==> src/rtl/crtc_fetch_sched.sv <==
// Arbitrates the shared video-memory port between the CRTC scanline fetcher and a host.
// Each HSYNC rise inside the fetch window pulls WORDS words into the line buffer; the host gets leftover slots.
module crtc_fetch_sched #(
    parameter int AW    = 16,
    parameter int DW    = 16,
    parameter int WORDS = 40,
    parameter int LBW   = 6
) (
    input  logic           dotclk_i,
    input  logic           reset_i,
    input  logic           hsync_i,
    input  logic           vsync_i,
    input  logic           vfen_i,
    input  logic [AW-1:0]  fbase_i,
    input  logic [AW-1:0]  stride_i,
    input  logic           clr_underrun_i,
    input  logic           hstb_i,
    input  logic           hwe_i,
    input  logic [AW-1:0]  hadr_i,
    input  logic [DW-1:0]  hdat_i,
    output logic           hack_o,
    output logic [DW-1:0]  hdat_o,
    output logic           mstb_o,
    output logic           mwe_o,
    output logic [AW-1:0]  madr_o,
    output logic [DW-1:0]  mdat_o,
    input  logic           mack_i,
    input  logic [DW-1:0]  mdat_i,
    output logic           lbwe_o,
    output logic [LBW-1:0] lbadr_o,
    output logic [DW-1:0]  lbdat_o,
    output logic           underrun_o
);

    typedef enum logic [1:0] {
        IDLE = 2'd0,
        VID  = 2'd1,
        HOST = 2'd2
    } state_t;

    localparam logic [LBW-1:0] LAST = LBW'(WORDS - 1);

    state_t         state_q;
    logic           hs_q, vs_q;
    logic [AW-1:0]  lptr_q, lptr_d;
    logic [AW-1:0]  vaddr_q;
    logic [LBW-1:0] vcnt_q;
    logic           vpend_q;
    logic           underrun_q, underrun_d;
    logic           mstb_q, mwe_q, lbwe_q;
    logic [AW-1:0]  madr_q;
    logic [DW-1:0]  mdat_q, lbdat_q;
    logic [LBW-1:0] lbadr_q;

    logic           hs_rise, vs_rise, fetch_go;
    logic [AW-1:0]  line_base;

    always_comb begin
        hs_rise   = hsync_i & ~hs_q;
        vs_rise   = vsync_i & ~vs_q;
        fetch_go  = hs_rise & vfen_i;
        // A frame start on the same edge as the line start must feed the new base straight through.
        line_base = vs_rise ? fbase_i : lptr_q;
        lptr_d    = lptr_q;
        if (vs_rise)
            lptr_d = fbase_i;
        if (fetch_go)
            lptr_d = line_base + stride_i;
        underrun_d = underrun_q;
        if (hs_rise && (vpend_q || state_q == VID))
            underrun_d = 1'b1;
        else if (clr_underrun_i)
            underrun_d = 1'b0;
    end

    always_ff @(posedge dotclk_i) begin
        if (!reset_i) begin
            state_q    <= IDLE;
            hs_q       <= 1'b0;
            vs_q       <= 1'b0;
            lptr_q     <= '0;
            vaddr_q    <= '0;
            vcnt_q     <= '0;
            vpend_q    <= 1'b0;
            underrun_q <= 1'b0;
            mstb_q     <= 1'b0;
            mwe_q      <= 1'b0;
            madr_q     <= '0;
            mdat_q     <= '0;
            lbwe_q     <= 1'b0;
            lbadr_q    <= '0;
            lbdat_q    <= '0;
        end else begin
            hs_q       <= hsync_i;
            vs_q       <= vsync_i;
            lptr_q     <= lptr_d;
            underrun_q <= underrun_d;
            lbwe_q     <= 1'b0;

            // A new line always restarts the fetch; an unfinished one is simply dropped.
            if (hs_rise) begin
                if (vfen_i) begin
                    vaddr_q <= line_base;
                    vcnt_q  <= '0;
                    vpend_q <= 1'b1;
                end else begin
                    vpend_q <= 1'b0;
                end
            end

            case (state_q)
                IDLE: begin
                    if (fetch_go) begin
                        state_q <= VID;
                        mstb_q  <= 1'b1;
                        mwe_q   <= 1'b0;
                        madr_q  <= line_base;
                    end else if (vpend_q && !hs_rise) begin
                        state_q <= VID;
                        mstb_q  <= 1'b1;
                        mwe_q   <= 1'b0;
                        madr_q  <= vaddr_q;
                    end else if (hstb_i) begin
                        state_q <= HOST;
                        mstb_q  <= 1'b1;
                        mwe_q   <= hwe_i;
                        madr_q  <= hadr_i;
                        mdat_q  <= hdat_i;
                    end
                end
                VID: begin
                    if (hs_rise) begin
                        if (vfen_i) begin
                            madr_q <= line_base;
                        end else begin
                            state_q <= IDLE;
                            mstb_q  <= 1'b0;
                        end
                    end else if (mack_i) begin
                        lbwe_q  <= 1'b1;
                        lbadr_q <= vcnt_q;
                        lbdat_q <= mdat_i;
                        vcnt_q  <= vcnt_q + 1'b1;
                        vaddr_q <= vaddr_q + AW'(1);
                        madr_q  <= vaddr_q + AW'(1);
                        if (vcnt_q == LAST) begin
                            state_q <= IDLE;
                            mstb_q  <= 1'b0;
                            vpend_q <= 1'b0;
                        end
                    end
                end
                HOST: begin
                    if (mack_i) begin
                        state_q <= IDLE;
                        mstb_q  <= 1'b0;
                        mwe_q   <= 1'b0;
                    end
                end
                default: begin
                    state_q <= IDLE;
                    mstb_q  <= 1'b0;
                end
            endcase
        end
    end

    assign hack_o     = mack_i & (state_q == HOST);
    assign hdat_o     = mdat_i;
    assign mstb_o     = mstb_q;
    assign mwe_o      = mwe_q;
    assign madr_o     = madr_q;
    assign mdat_o     = mdat_q;
    assign lbwe_o     = lbwe_q;
    assign lbadr_o    = lbadr_q;
    assign lbdat_o    = lbdat_q;
    assign underrun_o = underrun_q;

endmodule

==> config.mk <==
export PLATFORM = ihp-sg13g2
export DESIGN_NAME = crtc_fetch_sched
export DESIGN_NICKNAME = d
export VERILOG_FILES = /design/src/rtl/crtc_fetch_sched.sv
export SDC_FILE = /design/constraint.sdc
export NUM_CORES = 1
export LEC_CHECK = 0
export BUFFER_PORTS_ARGS = -buffer_cell sg13g2_buf_4
export CAP_MARGIN = 20
export CORE_AREA = 24 24 169 200
export DETAILED_ROUTE_END_ITERATION = 8
export DIE_AREA = 0 0 193 224
export PLACE_DENSITY_LB_ADDON = 0.08
export SKIP_LAST_GASP = 1
export SYNTH_ARGS = -nofsm -noshare
export SYNTH_HDL_FRONTEND = slang
export SYNTH_SLANG_ARGS = --single-unit
==> constraint.sdc <==
create_clock -name dotclk_i -period 2.35 [get_ports dotclk_i]
set_clock_uncertainty 0.1 [all_clocks]
set_input_delay 0.705 -clock dotclk_i [delete_from_list [all_inputs] [get_ports dotclk_i]]
set_output_delay 0.705 -clock dotclk_i [all_outputs]
set_load 0.02 [all_outputs]
Word-level counts from Yosys, hierarchy flattened
Cells that the tools add are included.
{"block": "totals", "ff_bits": 101, "latch_bits": 0, "ramBits": 0, "mem_bits_ro": 0, "input_bits": 89, "out_inout_bits": 75, "word_cells": 102, "mem_count": 0}
{"block": "classes", "n_addsub": 3, "n_mul": 0, "div_mod_pow": 0, "n_lt_le_gt_ge": 0, "n_eq_ne": 9, "shift": 0, "mux": 50, "n_bitwise": 11, "reduce_logical": 14}
{"op": "two-way mux 16 bit", "count": 13}
{"op": "case mux 16 bit (2 select lines)", "count": 1}
{"op": "two-way mux 6 bit", "count": 5}
{"op": "two-way mux 1 bit", "count": 20}
{"op": "adder 16 x 1 -> 16 bit (second input constant)", "count": 1}
{"op": "adder 16 bit", "count": 1}
{"op": "two-way mux 2 bit", "count": 8}
{"op": "!= test 3 bit (second input constant)", "count": 3}
{"op": "AND reduction 4 bit", "count": 2}
{"op": "NOT 1 bit", "count": 7}
{"op": "adder 6 x 1 -> 6 bit (second input constant)", "count": 1}
{"op": "== test 6 bit (second input constant)", "count": 1}
{"op": "case mux 2 bit (3 select lines)", "count": 1}
{"op": "AND reduction 3 bit", "count": 2}
{"op": "nonzero test 2 bit", "count": 3}
{"op": "AND reduction 5 bit", "count": 1}
{"op": "AND 1 bit", "count": 4}
{"op": "!= test 4 bit (second input constant)", "count": 1}
{"op": "!= test 3 x 2 -> 1 bit (second input constant)", "count": 1}
{"op": "case mux 1 bit (3 select lines)", "count": 1}
{"op": "OR reduction 3 bit", "count": 1}
{"op": "== test 2 x 1 -> 1 bit (second input constant)", "count": 1}
{"op": "== test 2 bit (second input constant)", "count": 1}
{"op": "logical AND 1 bit", "count": 2}
{"op": "other kinds (5)", "count": 5}

Logic depth before layout (Yosys ltp)
Gate-level depths: netlist (run 1).
{"block": "depth", "depth_word": 8, "ltp_mapped": 17, "ltp_nobuf": 11}

Worst setup path after synthesis (run 1)
No wires, ideal clock.
{"block": "synth_path", "path_type": "input to register", "startpoint": "input port vsync_i", "endpoint": "register lptr_q[11]", "setup_ns": 0.129, "t_arrival_ns": 2.203, "slack_ns": -0.082, "stages": 14, "path_cell_list": "nor2b_2 -> buf_8 -> buf_8 -> buf_8 -> mux2_2 -> o21ai_1 -> a221oi_1 -> a221oi_1 -> or2_1 -> a221oi_1 -> o21ai_1 -> xor2_1 -> a21oi_1 -> nor3_1"}
{"block": "synth_between", "elab_chain_len": 4}
{"element": "start, declared", "line_no": "12", "source": "input logic vsync_i,"}
{"element": "AND 1 bit (*)", "line_no": "60", "source": "vs_rise = vsync_i & ~vs_q;"}
{"element": "two-way mux 16 bit (*)"}
{"element": "adder 16 bit", "line_no": "68", "source": "lptr_d = line_base + stride_i;"}
{"element": "two-way mux 16 bit (*)", "line_no": "67", "source": "if (fetch_go)"}
{"element": "end signal, assigned", "line_no": "96", "source": "lptr_q <= lptr_d;"}
{"element": "end, declared", "line_no": "45", "source": "logic [AW-1:0] lptr_q, lptr_d;"}
Every way passes the cells marked *; elsewhere a longest branch is shown, timed or not.
A chain may end at the register's enable or synchronous reset.

Final worst setup path (run 1)
{"block": "layout_path", "startpoint": "input port vsync_i", "endpoint": "register lptr_q[10]"}
Same word-level chain as after synthesis.

==> results of run 1 <==
path summary, 6_finish.rpt:
path | startpoint | slack [ns] | cells after the start | end
max reg2reg | vaddr_q[0] | 0.34 | 11 | vaddr_q[15]
min reg2reg | lbadr_o[5] | 0.20 | 2 | lbadr_o[5]
max | vsync_i | 0.05 | 15 | lptr_q[10]
min | lbadr_o[5] | 0.20 | 2 | lbadr_o[5]
layout make-up:
type / instances / area, um^2
Inverter: 18 / 99.8
Multi-Input combinational cell: 590 / 5730
Sequential cell: 101 / 4950
Clock inverter: 11 / 59.9
Timing Repair Buffer: 282 / 3320
Clock buffer: 17 / 749
Tie cell: 101 / 733
Fill cell: 1331 / 9010
state kept, by name, indices dropped and copies added, names as in the netlist:
register and cells:
state_q 2, vpend_q 1, vaddr_q 16, lbadr_o 6, lbwe_o 1, madr_o 16, vs_q 1, hs_q 1
lptr_q 16, mwe_o 1, mstb_o 1, vcnt_q 6, lbdat_o 16, mdat_o 16, underrun_o 1
kinds of logic (layout without fill, tap and decap cells):
group                  count (synthesis)  count (layout)  synth area share (%)
AO/OA/AOI/OAI                        196             196                  16.9
XOR/XNOR                              34              34                  4.18
buffers and inverters                115             328                  9.85
flip-flops                           101             101                  41.9
multiplexers                          25              25                  3.86
other                                  1             101                0.0614
AND/OR/NAND/NOR                      335             335                  23.3
synth_stat cells (all sizes together) (8+ instances only):
cell type    n  share of area (%)
nand2      100                6.2
nor2b        9               0.72
inv         18               0.84
a21oi       84                6.5
and2        30                2.4
or2          8               0.61
dfrbpq     101                 42
mux2        25                3.9
nor3        25                1.9
xnor2       28                3.4
a22oi       18                1.7
nand2b      23                1.8
o21ai       58                4.5
a221oi      29                3.6
nand3       17                1.3
buf         96                8.9
nor2       104                6.4
routing by layer:
layer	wire [um]	global-route usage (%)	share of wire (%)
Metal3	11700	12.7	43
Metal5	10	0	0.036
Metal2	14900	22.0	54
Metal4	920	0.0705	3.3
metrics by stage:
stage          power [W]  TNS (ns)  util [%]  instances  cell area [um^2]
5_1_grt          0.00507    -0.422      63.5       1120             15600
4_1_cts          0.00491         0      63.1       1117             15600
3_3_place_gp     0.00331     -1.57      59.8       1089             14700
6_report         0.00488         0      63.5       1120             15600
2_1_floorplan    0.00301    -0.151         -        907             12600
3_5_place_dp     0.00332     -1.93      59.8       1089             14700
worst max-delay path, delay by kind of cell:
kind | cells | cell delay, ns
compound gates | 3 | 0.39
xor+xnor | 2 | 0.19
buf+inv | 4 | 0.35
mux | 1 | 0.20
simple gates | 5 | 0.53
report_power, final:
group,internal (W),switching [W]
Clock,0.00103,0.000539
Combinational,0.000382,0.000418
Sequential,0.00247,0.0000432
what timing repair did:
item,4_1_cts,5_1_grt
setup buffers,0,3
resized for setup,0,11
endpoints found under the setup margin,0,7
hold buffers,0,0
==> qor.txt, run 1 <==
H-tree depth: 4
Sink Count: 101
CP max-delay cell: mux2_2
Cell area power density: 312 nW/um^2
Slew @ Worst Pin: 0.291 ns
Relative slew slack: 88.4%
Drt first pass iters: 5
Max-fanout violation count: 1
Core area: 24700 um^2
DP HPWL: 22700 um
Top FF cell, synth: dfrbpq_1
Max FO, Critical Path: 4
# DRC: 0
N_diodes: 0
Die H: 224 um
TritonCTS clock tree: built
Min Clock Period, post-route: 2.30 ns
Fmax: 435 MHz
# Taps: 0
RSZ-0062 raised after global routing: true
Clock Tree Buf Depth: 2
Clk pin slew, worst setup/hold paths: 0.03 ns
DR WL/cell: 24.6 um
Most frequent cells in the layout: 162 x buf_4, 109 x buf_1, 103 x nor2_1, 101 x dfrbpq_1, 101 x tiehi
Period utilization: 97.9%
CTS Buf Count: 17
Min Hold Slack: 0.200 ns
Root Buffer: buf_8
Mapped Cells: 807
Die area: 43200 um^2
RD Place Congestion: 0.565
Worst setup path class: input pin to flip-flop
Leak pwr: 659 nW
Vias in the first global route: 6189
FF+latch count, synth: 101
Pre-CTS WS: -0.289 ns
Synthesized area: 11800 um^2
CP max stage delay: 0.20 ns
Maximum vdd drop: 4500 uV
Synth warn: 1
ANT nets after route: 0
Largest net degree at the start of global routing: 17
Setup violators final: 0
Crit end category: flip-flop
Worst hold path type: flip-flop to flip-flop
Crit-path cells: buf_16 -> nor2b_2 -> buf_2 -> mux2_2 -> a22oi_1 -> and3_1 -> buf_1 -> a221oi_1 -> or2_1 -> a221oi_1 -> buf_1 -> xnor2_1 -> nor2_2 -> xnor2_1 -> nor2_1
Row Count: 45
Global-route congestion overflow total: 0
Antenna violations before repair: 0
Sequential area share after synthesis: 41.9%
Post-route setup slack: 0.0494 ns
Total Wirelength: 27500 um
Netlist cell types: 36
Initial core utilization: 47.9%
Final hold violation count: 0
GR Util All Layers: 8.46%
DR vias: 6234
Via density: 5.57
Syn Area/Cell: 14.6 um^2
NumNets Final: 1200
CP Launch Type: input pin
I/O Buffers: 163
Io pins: 164
CP arrival: 2.37 ns
Required time worst endpoint: 2.42 ns
Layout cell share with drive strength beyond 1: 18.4%
Worst-Skew Late Latency: 0.30 ns
Syn-to-layout area delta: 32.4%
Die W: 193 um
Failing checks: max-fanout violations
MaxCap Viol Count: 0
Leading cell type in the layout, fill and taps excluded: buf_4
First-pass GRT wire length: 42100 um
Iter 0 DRT Violations: 375
Status: finished, violations left
Fin. max-slew vios: 0
No activity file was read; power rests on OpenSTA's default activity.
==> run 2, diff against run 1 <==
--- a/config.mk
+++ b/config.mk
@@ -5,11 +5,12 @@
 export SDC_FILE = /design/constraint.sdc
 export NUM_CORES = 1
 export LEC_CHECK = 0
+export ABC_AREA = 1
 export BUFFER_PORTS_ARGS = -buffer_cell sg13g2_buf_4
 export CAP_MARGIN = 20
-export CORE_AREA = 24 24 169 200
+export CORE_AREA = 24 24 163 194
 export DETAILED_ROUTE_END_ITERATION = 8
-export DIE_AREA = 0 0 193 224
+export DIE_AREA = 0 0 187 218
 export PLACE_DENSITY_LB_ADDON = 0.08
 export SKIP_LAST_GASP = 1
 export SYNTH_ARGS = -nofsm -noshare
==> run 2 against run 1 <==
Via count increased by 1.2%. Largest power group unchanged. The flow finishes with violations (max-fanout violations, negative setup slack). Critical path depth is 10 higher. Combinational power is 28% higher.
==> qor.txt, run 2 <==
Status: finished, violations left (unchanged)
Failing checks: max-fanout violations, negative setup slack (was max-fanout violations)
Sink Count: 101 (unchanged)
TritonCTS clock tree: built (unchanged)
Maximum vdd drop: 6480 uV (was 4500 uV)
FF+latch count, synth: 101 (unchanged)
Drt first pass iters: 4 (was 5)
Clk pin slew, worst setup/hold paths: 0.03 ns (about the same)
Via density: 5.09 (was 5.57)
ANT nets after route: 0 (unchanged)
Design Area, Final: 15900 um^2 (was 15600 um^2)
Fmax: 392 MHz (was 435 MHz)
Simple-gate share of the synthesized area: 22.3% (was 23.3%)
MaxCap Viol Count: 0 (unchanged)
Final Total Pwr: 0.00519 W (was 0.00488 W)
Required time worst endpoint: 2.42 ns (about the same)
Antenna violations before repair: 0 (unchanged)
Row Count: 44 (was 45)
Final hold violation count: 0 (unchanged)
Syn-to-layout area delta: 45.7% (was 32.4%)
Sequential area share after synthesis: 45.4% (was 41.9%)
Syn Area/Cell: 13.2 um^2 (was 14.6 um^2)
Post-synthesis xor/xnor area fraction: 1.46% (was 4.18%)
Synth warn: 1 (unchanged)
Post-CTS Hold Buffers: 0 (unchanged)
Core area: 23100 um^2 (was 24700 um^2)
Max-fanout violation count: 1 (unchanged)
Total Wirelength: 26400 um (was 27500 um)
Die H: 218 um (was 224 um)
Global-route congestion overflow total: 0 (unchanged)
CP Launch Type: input pin (unchanged)
Post-synth top cells: 127 x a21oi_1, 119 x inv_1, 108 x nand2_1 (was 104 x nor2_1, 101 x dfrbpq_1, 99 x nand2_1)
Mapped Cells: 825 (was 807)
RD Place Congestion: 0.571 (was 0.565)
Synthesized area: 10900 um^2 (was 11800 um^2)
Synth area leader: dfrbpq_1 (unchanged)
Vias in the first global route: 6595 (was 6189)
Main combinational cell family by area after synthesis: simple AND/OR/NAND/NOR gates (unchanged)
Die area: 40800 um^2 (was 43200 um^2)
Die W: 187 um (was 193 um)
DR vias: 6307 (was 6234)
Most common cell in the netlist: a21oi_1 (was nor2_1)
Slew @ Worst Pin: 0.258 ns (was 0.291 ns)
First-pass GRT wire length: 41500 um (was 42100 um)
Root Buffer: buf_8 (unchanged)
Flop-to-flop setup slack: 0.03 ns (was 0.34 ns)
Fin. max-slew vios: 0 (unchanged)
Placed cell area: 14800 um^2 (was 14700 um^2)
Worst-Skew Late Latency: 0.30 ns (about the same)
Iter 0 DRT Violations: 338 (was 375)
Top cells by area, synth: dfrbpq_1 45%, a21oi_1 11%, nand2_1 7.2% (was dfrbpq_1 42%, a21oi_1 6.5%, nor2_1 6.4%)
DP HPWL: 21700 um (was 22700 um)
Mux cell area share after synthesis: 0.499% (was 3.86%)
Post-synth top area share: 45.4% (was 41.9%)
Setup violators final: 5 (was 0)
Min Hold Slack: 0.190 ns (was 0.200 ns)
Relative slew slack: 89.7% (was 88.4%)
Initial core utilization: 47.3% (was 47.9%)
Worst setup path class: input pin to flip-flop (unchanged)
Cell area power density: 327 nW/um^2 (was 312 nW/um^2)
DR WL/cell: 21.3 um (was 24.6 um)
# Taps: 0 (unchanged)
CTS Buf Count: 17 (unchanged)
H-tree depth: 4 (unchanged)
Leak pwr: 543 nW (was 659 nW)
Post-route setup slack: -0.199 ns (was 0.0494 ns)
Min Clock Period, post-route: 2.55 ns (was 2.30 ns)
Largest net degree at the start of global routing: 17 (unchanged)
Crit end category: flip-flop (unchanged)
I/O Buffers: 163 (unchanged)
Period utilization: 108% (was 97.9%)
Netlist cell types: 29 (was 36)
CP arrival: 2.62 ns (was 2.37 ns)
GR Util All Layers: 8.87% (was 8.46%)
Layout cell share with drive strength beyond 1: 19.3% (was 18.4%)
Worst hold path type: flip-flop to flip-flop (unchanged)
Io pins: 164 (unchanged)
NumNets Final: 1320 (was 1200)
# DRC: 0 (unchanged)
Most frequent cells in the layout: 165 x buf_4, 165 x buf_1, 130 x inv_1, 122 x a21oi_1, 101 x tiehi (was 162 x buf_4, 109 x buf_1, 103 x nor2_1, 101 x dfrbpq_1, 101 x tiehi)
Top FF cell, synth: dfrbpq_1 (unchanged)
Max FO, Critical Path: 5 (was 4)
N_diodes: 0 (unchanged)
Clock Tree Buf Depth: 2 (unchanged)
Post-synthesis compound-gate area fraction: 20.1% (was 16.9%)
RSZ-0062 raised after global routing: true (unchanged)
-- run 2: cell types whose count changed in the layout (fill, tap and decap cells not counted), moves of 22 or more --
cell     before  now
a21oi_1      83  122
and2_1       26    3
inv_1        28  130
buf_1       109  165
o21ai_1      58   82
nor2_1      103   71
xnor2_1      28    6
-- run 2: kinds of logic after synthesis --
kind of cell | Yosys count
AOI/OAI and AO/OA | 233
xor gates and xnor gates | 11
buffers and inverters | 180
DFF | 101
muxes | 3
other | 1
and+or+nand+nor | 296
-- run 2: power breakdown --
part | switching (W) | internal, W | total [W]
sequential | 0.0000613 | 0.00255 | 0.00261
combinational | 0.000547 | 0.000471 | 0.00102
clock | 0.000521 | 0.00103 | 0.00155
total | 0.00113 | 0.00406 | 0.00519
-- run 2: layout make-up --
cell class | count | area (um^2)
fillers | 1234 | 7190
flip-flops and latches | 101 | 4950
multi-input cells | 543 | 4910
repair buffers | 345 | 3810
clock buffers | 17 | 749
tie cells | 101 | 733
inverters | 122 | 673
clock inverters | 11 | 59.9
-- run 2: repair_timing --
item                                    in CTS  in global routing
cloned                                       0                  0
gates resized for setup                      4                 19
pin swaps                                    8                  9
setup buffers                               46                  7
endpoints found under the setup margin       3                 12
-- run 2: worst max-delay path, stage by stage --
cell	delay (ns)
buf_16	0.05
nand2_2	0.08
o21ai_1	0.15
xor2_1	0.19
nand2_2	0.10
nand2_2	0.06
nand2_2	0.06
buf_1	0.08
buf_1	0.06
buf_1	0.07
buf_1	0.07
buf_1	0.06
buf_1	0.06
buf_1	0.07
buf_1	0.07
buf_1	0.07
buf_1	0.06
buf_1	0.06
buf_1	0.06
buf_1	0.06
buf_1	0.07
buf_1	0.07
and2_1	0.08
xnor2_1	0.09
a21oi_1	0.06
-- run 2: per-layer routing --
layer   GRT usage, %  routed length (um)
Metal2          21.7               13500
Metal3          14.1               11700
Metal4         0.432                1270
Metal5             0                   0
-- run 2: path summary, 6_finish.rpt --
check / endpoint / cells past startpoint / startpoint
worst max-delay path: lptr_q[4] / 25 / vsync_i
worst min-delay path: lbadr_o[4] / 2 / lbadr_o[4]
worst max register to register: lptr_q[4] / 25 / vs_q
worst min register to register: lbadr_o[4] / 2 / lbadr_o[4]
-- run 2: metrics by stage --
stage / utilization [%] / setup TNS [ns] / cells / setup WS (ns)
floorplan: - / -0.485 / 925 / -0.251
global placement: 64.1 / -1.32 / 1187 / -0.333
detailed placement: 64.1 / -1.75 / 1187 / -0.422
CTS: 69.2 / -0.325 / 1260 / -0.0806
global route: 68.8 / -1.49 / 1240 / -0.345
finish: 68.8 / -0.631 / 1240 / -0.199
==> run 3, diff against run 2 <==
--- a/config.mk
+++ b/config.mk
@@ -8,9 +8,9 @@
 export ABC_AREA = 1
 export BUFFER_PORTS_ARGS = -buffer_cell sg13g2_buf_4
 export CAP_MARGIN = 20
-export CORE_AREA = 24 24 163 194
+export CORE_AREA = 24 24 176 209
 export DETAILED_ROUTE_END_ITERATION = 8
-export DIE_AREA = 0 0 187 218
+export DIE_AREA = 0 0 200 233
 export PLACE_DENSITY_LB_ADDON = 0.08
 export SKIP_LAST_GASP = 1
 export SYNTH_ARGS = -nofsm -noshare
==> run 3 against run 2 <==
Fmax grew 3.6%. Final cell count rose by 0.56%. Cell area increased by 0.41%. The flow still finishes with violations (max-fanout violations, negative setup slack). Global-route usage decreased by 0.83 points. First-iteration DRC count shrank 31%. Sequential share of layout area down 0.14 points. Count of clock-buffer cells in the layout unchanged. Sequential power barely moved. Critical path depth unchanged. Critical path type unchanged. Worst hold slack worse by 0.00056 ns.
==> qor.txt, run 3 (synthesis results as in run 2) <==
Fin. max-slew vios: 0 (unchanged)
CP arrival: 2.54 ns (was 2.62 ns)
Setup Total Neg Slack: -0.276 ns (was -0.631 ns)
Worst hold path type: flip-flop to flip-flop (unchanged)
DP HPWL: 22400 um (was 21700 um)
Core area: 27500 um^2 (was 23100 um^2)
Sink Count: 101 (unchanged)
TritonCTS clock tree: built (unchanged)
I/O Buffers: 163 (unchanged)
GR Util All Layers: 8.04% (was 8.87%)
Most frequent CP cell: buf_1 (unchanged)
Post-CTS Hold Buffers: 0 (unchanged)
Design Area, Final: 15900 um^2 (about the same)
DR WL/cell: 22.1 um (was 21.3 um)
Fillers: 1633 (was 1234)
# DRC: 0 (unchanged)
N_diodes: 0 (unchanged)
Die W: 200 um (was 187 um)
Antenna violations before repair: 0 (unchanged)
Post-route setup slack: -0.112 ns (was -0.199 ns)
Root Buffer: buf_8 (unchanged)
Fmax: 406 MHz (was 392 MHz)
Largest net degree at the start of global routing: 17 (unchanged)
Finished Layout Cells: 1247 (was 1240)
Dpl cells: 1189 (was 1187)
Final hold violation count: 0 (unchanged)
CTS Buf Count: 17 (unchanged)
Slew @ Worst Pin: 0.384 ns (was 0.258 ns)
H-tree depth: 4 (unchanged)
Max FO, Critical Path: 5 (unchanged)
# Taps: 0 (unchanged)
Crit path buf inv count: 20 (was 16)
MaxCap Viol Count: 0 (unchanged)
Placed cell area: 14800 um^2 (about the same)
CP max stage delay: 0.19 ns (about the same)
Worst path top cell family by delay: buffers and inverters (unchanged)
Drt first pass iters: 7 (was 4)
Min Clock Period, post-route: 2.46 ns (was 2.55 ns)
ANT nets after route: 0 (unchanged)
Die H: 233 um (was 218 um)
Syn-to-layout area delta: 46.3% (was 45.7%)
Initial core utilization: 39.6% (was 47.3%)
Maximum vdd drop: 7770 uV (was 6480 uV)
Most frequent cells in the layout: 170 x buf_1, 165 x buf_4, 130 x inv_1, 123 x a21oi_1 (was 165 x buf_4, 165 x buf_1, 130 x inv_1, 122 x a21oi_1, 101 x tiehi)
Footprint of the multi-input gates: 4890 um^2 (was 4910 um^2)
Setup violators final: 3 (was 5)
Failing checks: max-fanout violations, negative setup slack (unchanged)
DR vias: 6324 (was 6307)
First-pass GRT wire length: 42900 um (was 41500 um)
Crit end category: flip-flop (unchanged)
CP Launch Type: input pin (unchanged)
Worst setup path class: input pin to flip-flop (unchanged)
Relative slew slack: 84.7% (was 89.7%)
Period utilization: 105% (was 108%)
Clock Tree Buf Depth: 2 (unchanged)
Global-route congestion overflow total: 0 (unchanged)
Max-fanout violation count: 1 (unchanged)
Vias in the first global route: 6592 (was 6595)
RSZ-0062 raised after global routing: true (unchanged)
Required time worst endpoint: 2.43 ns (was 2.42 ns)
Clk pin slew, worst setup/hold paths: 0.03 ns (about the same)
Cell area power density: 328 nW/um^2 (was 327 nW/um^2)
Io pins: 164 (unchanged)
CP max-delay cell: xor2_1 (unchanged)
Leak pwr: 806 nW (was 543 nW)
Worst-Skew Late Latency: 0.30 ns (about the same)
Total Wirelength: 27600 um (was 26400 um)
Via density: 5.07 (was 5.09)
Status: finished, violations left (unchanged)
Register Area: 4950 um^2 (about the same)
RD Place Congestion: 0.558 (was 0.571)
Die area: 46600 um^2 (was 40800 um^2)
Layout cell share with drive strength beyond 1: 18.9% (was 19.3%)
NumNets Final: 1327 (was 1320)
Leading cell type in the layout, fill and taps excluded: buf_1
Row Count: 48 (was 44)
Iter 0 DRT Violations: 233 (was 338)
-- run 3: changes by cell type in the layout (fill, tap and decap cells not counted) --
cell      before  now
nor2_1        71   74
a21oi_2        5    4
dfrbpq_1     100  101
buf_1        165  170
nor2_2         8    5
buf_8          4    6
dfrbpq_2       1    0
a21oi_1      122  123
-- run 3: layer usage --
metal   GRT usage (%)  routed length [um]  vias up
Metal1              -                   -     3492
Metal2           19.4               14200     2722
Metal3           13.3               12700      110
Metal4              0                 714        0
Metal5              0                   0        -
-- run 3: path summary, 6_finish.rpt --
| path | from | to | slack (ns) | cells past startpoint |
|---|---|---|---|---|
| worst min-delay path | lbadr_o[4] | lbadr_o[4] | 0.19 | 2 |
| worst min register to register | lbadr_o[4] | lbadr_o[4] | 0.19 | 2 |
| worst max-delay path | vsync_i | lptr_q[2] | -0.11 | 25 |
| worst max register to register | vs_q | lptr_q[2] | 0.12 | 25 |
-- run 3: metrics by stage --
step           setup slack (ns)  total power, W  utilization, %  hold WS, ns
2_1_floorplan            -0.251         0.00312               -        0.180
3_3_place_gp             -0.342         0.00364            53.9        0.184
3_5_place_dp             -0.404         0.00365            53.9        0.185
4_1_cts                 -0.0443         0.00528            57.9        0.194
5_1_grt                  -0.322         0.00547            58.0        0.222
6_report                 -0.112         0.00524            58.0        0.189
-- run 3: final cells by class --
class,count,share of cell area [%]
clock buffer,17,4.70
clock inverter,11,0.375
inverter,122,4.22
multi-input combinational,543,30.7
sequential,101,31.0
tie,101,4.60
timing repair buffer,352,24.4
-- run 3: worst reg2reg max path, delay by kind of cell, from the launching register on --
| kind | cells | stage delay (ns) |
|---|---|---|
| AOI/OAI and AO/OA | 2 | 0.22 |
| xor gates and xnor gates | 2 | 0.28 |
| buffers and inverters | 20 | 1.27 |
| DFF | 1 | 0.18 |
| and+or+nand+nor | 1 | 0.07 |
-- run 3: what timing repair did --
item | in CTS | in global routing
setup buffers | 38 | 7
endpoints found under the setup margin | 2 | 12
resized for setup | 5 | 16
cloned | 0 | 0
pin swaps | 6 | 3
-- run 3: power breakdown --
| group | switching (W) | internal (W) |
|---|---|---|
| Sequential | 0.0000616 | 0.00255 |
| Combinational | 0.000558 | 0.000492 |
| Clock | 0.000538 | 0.00103 |
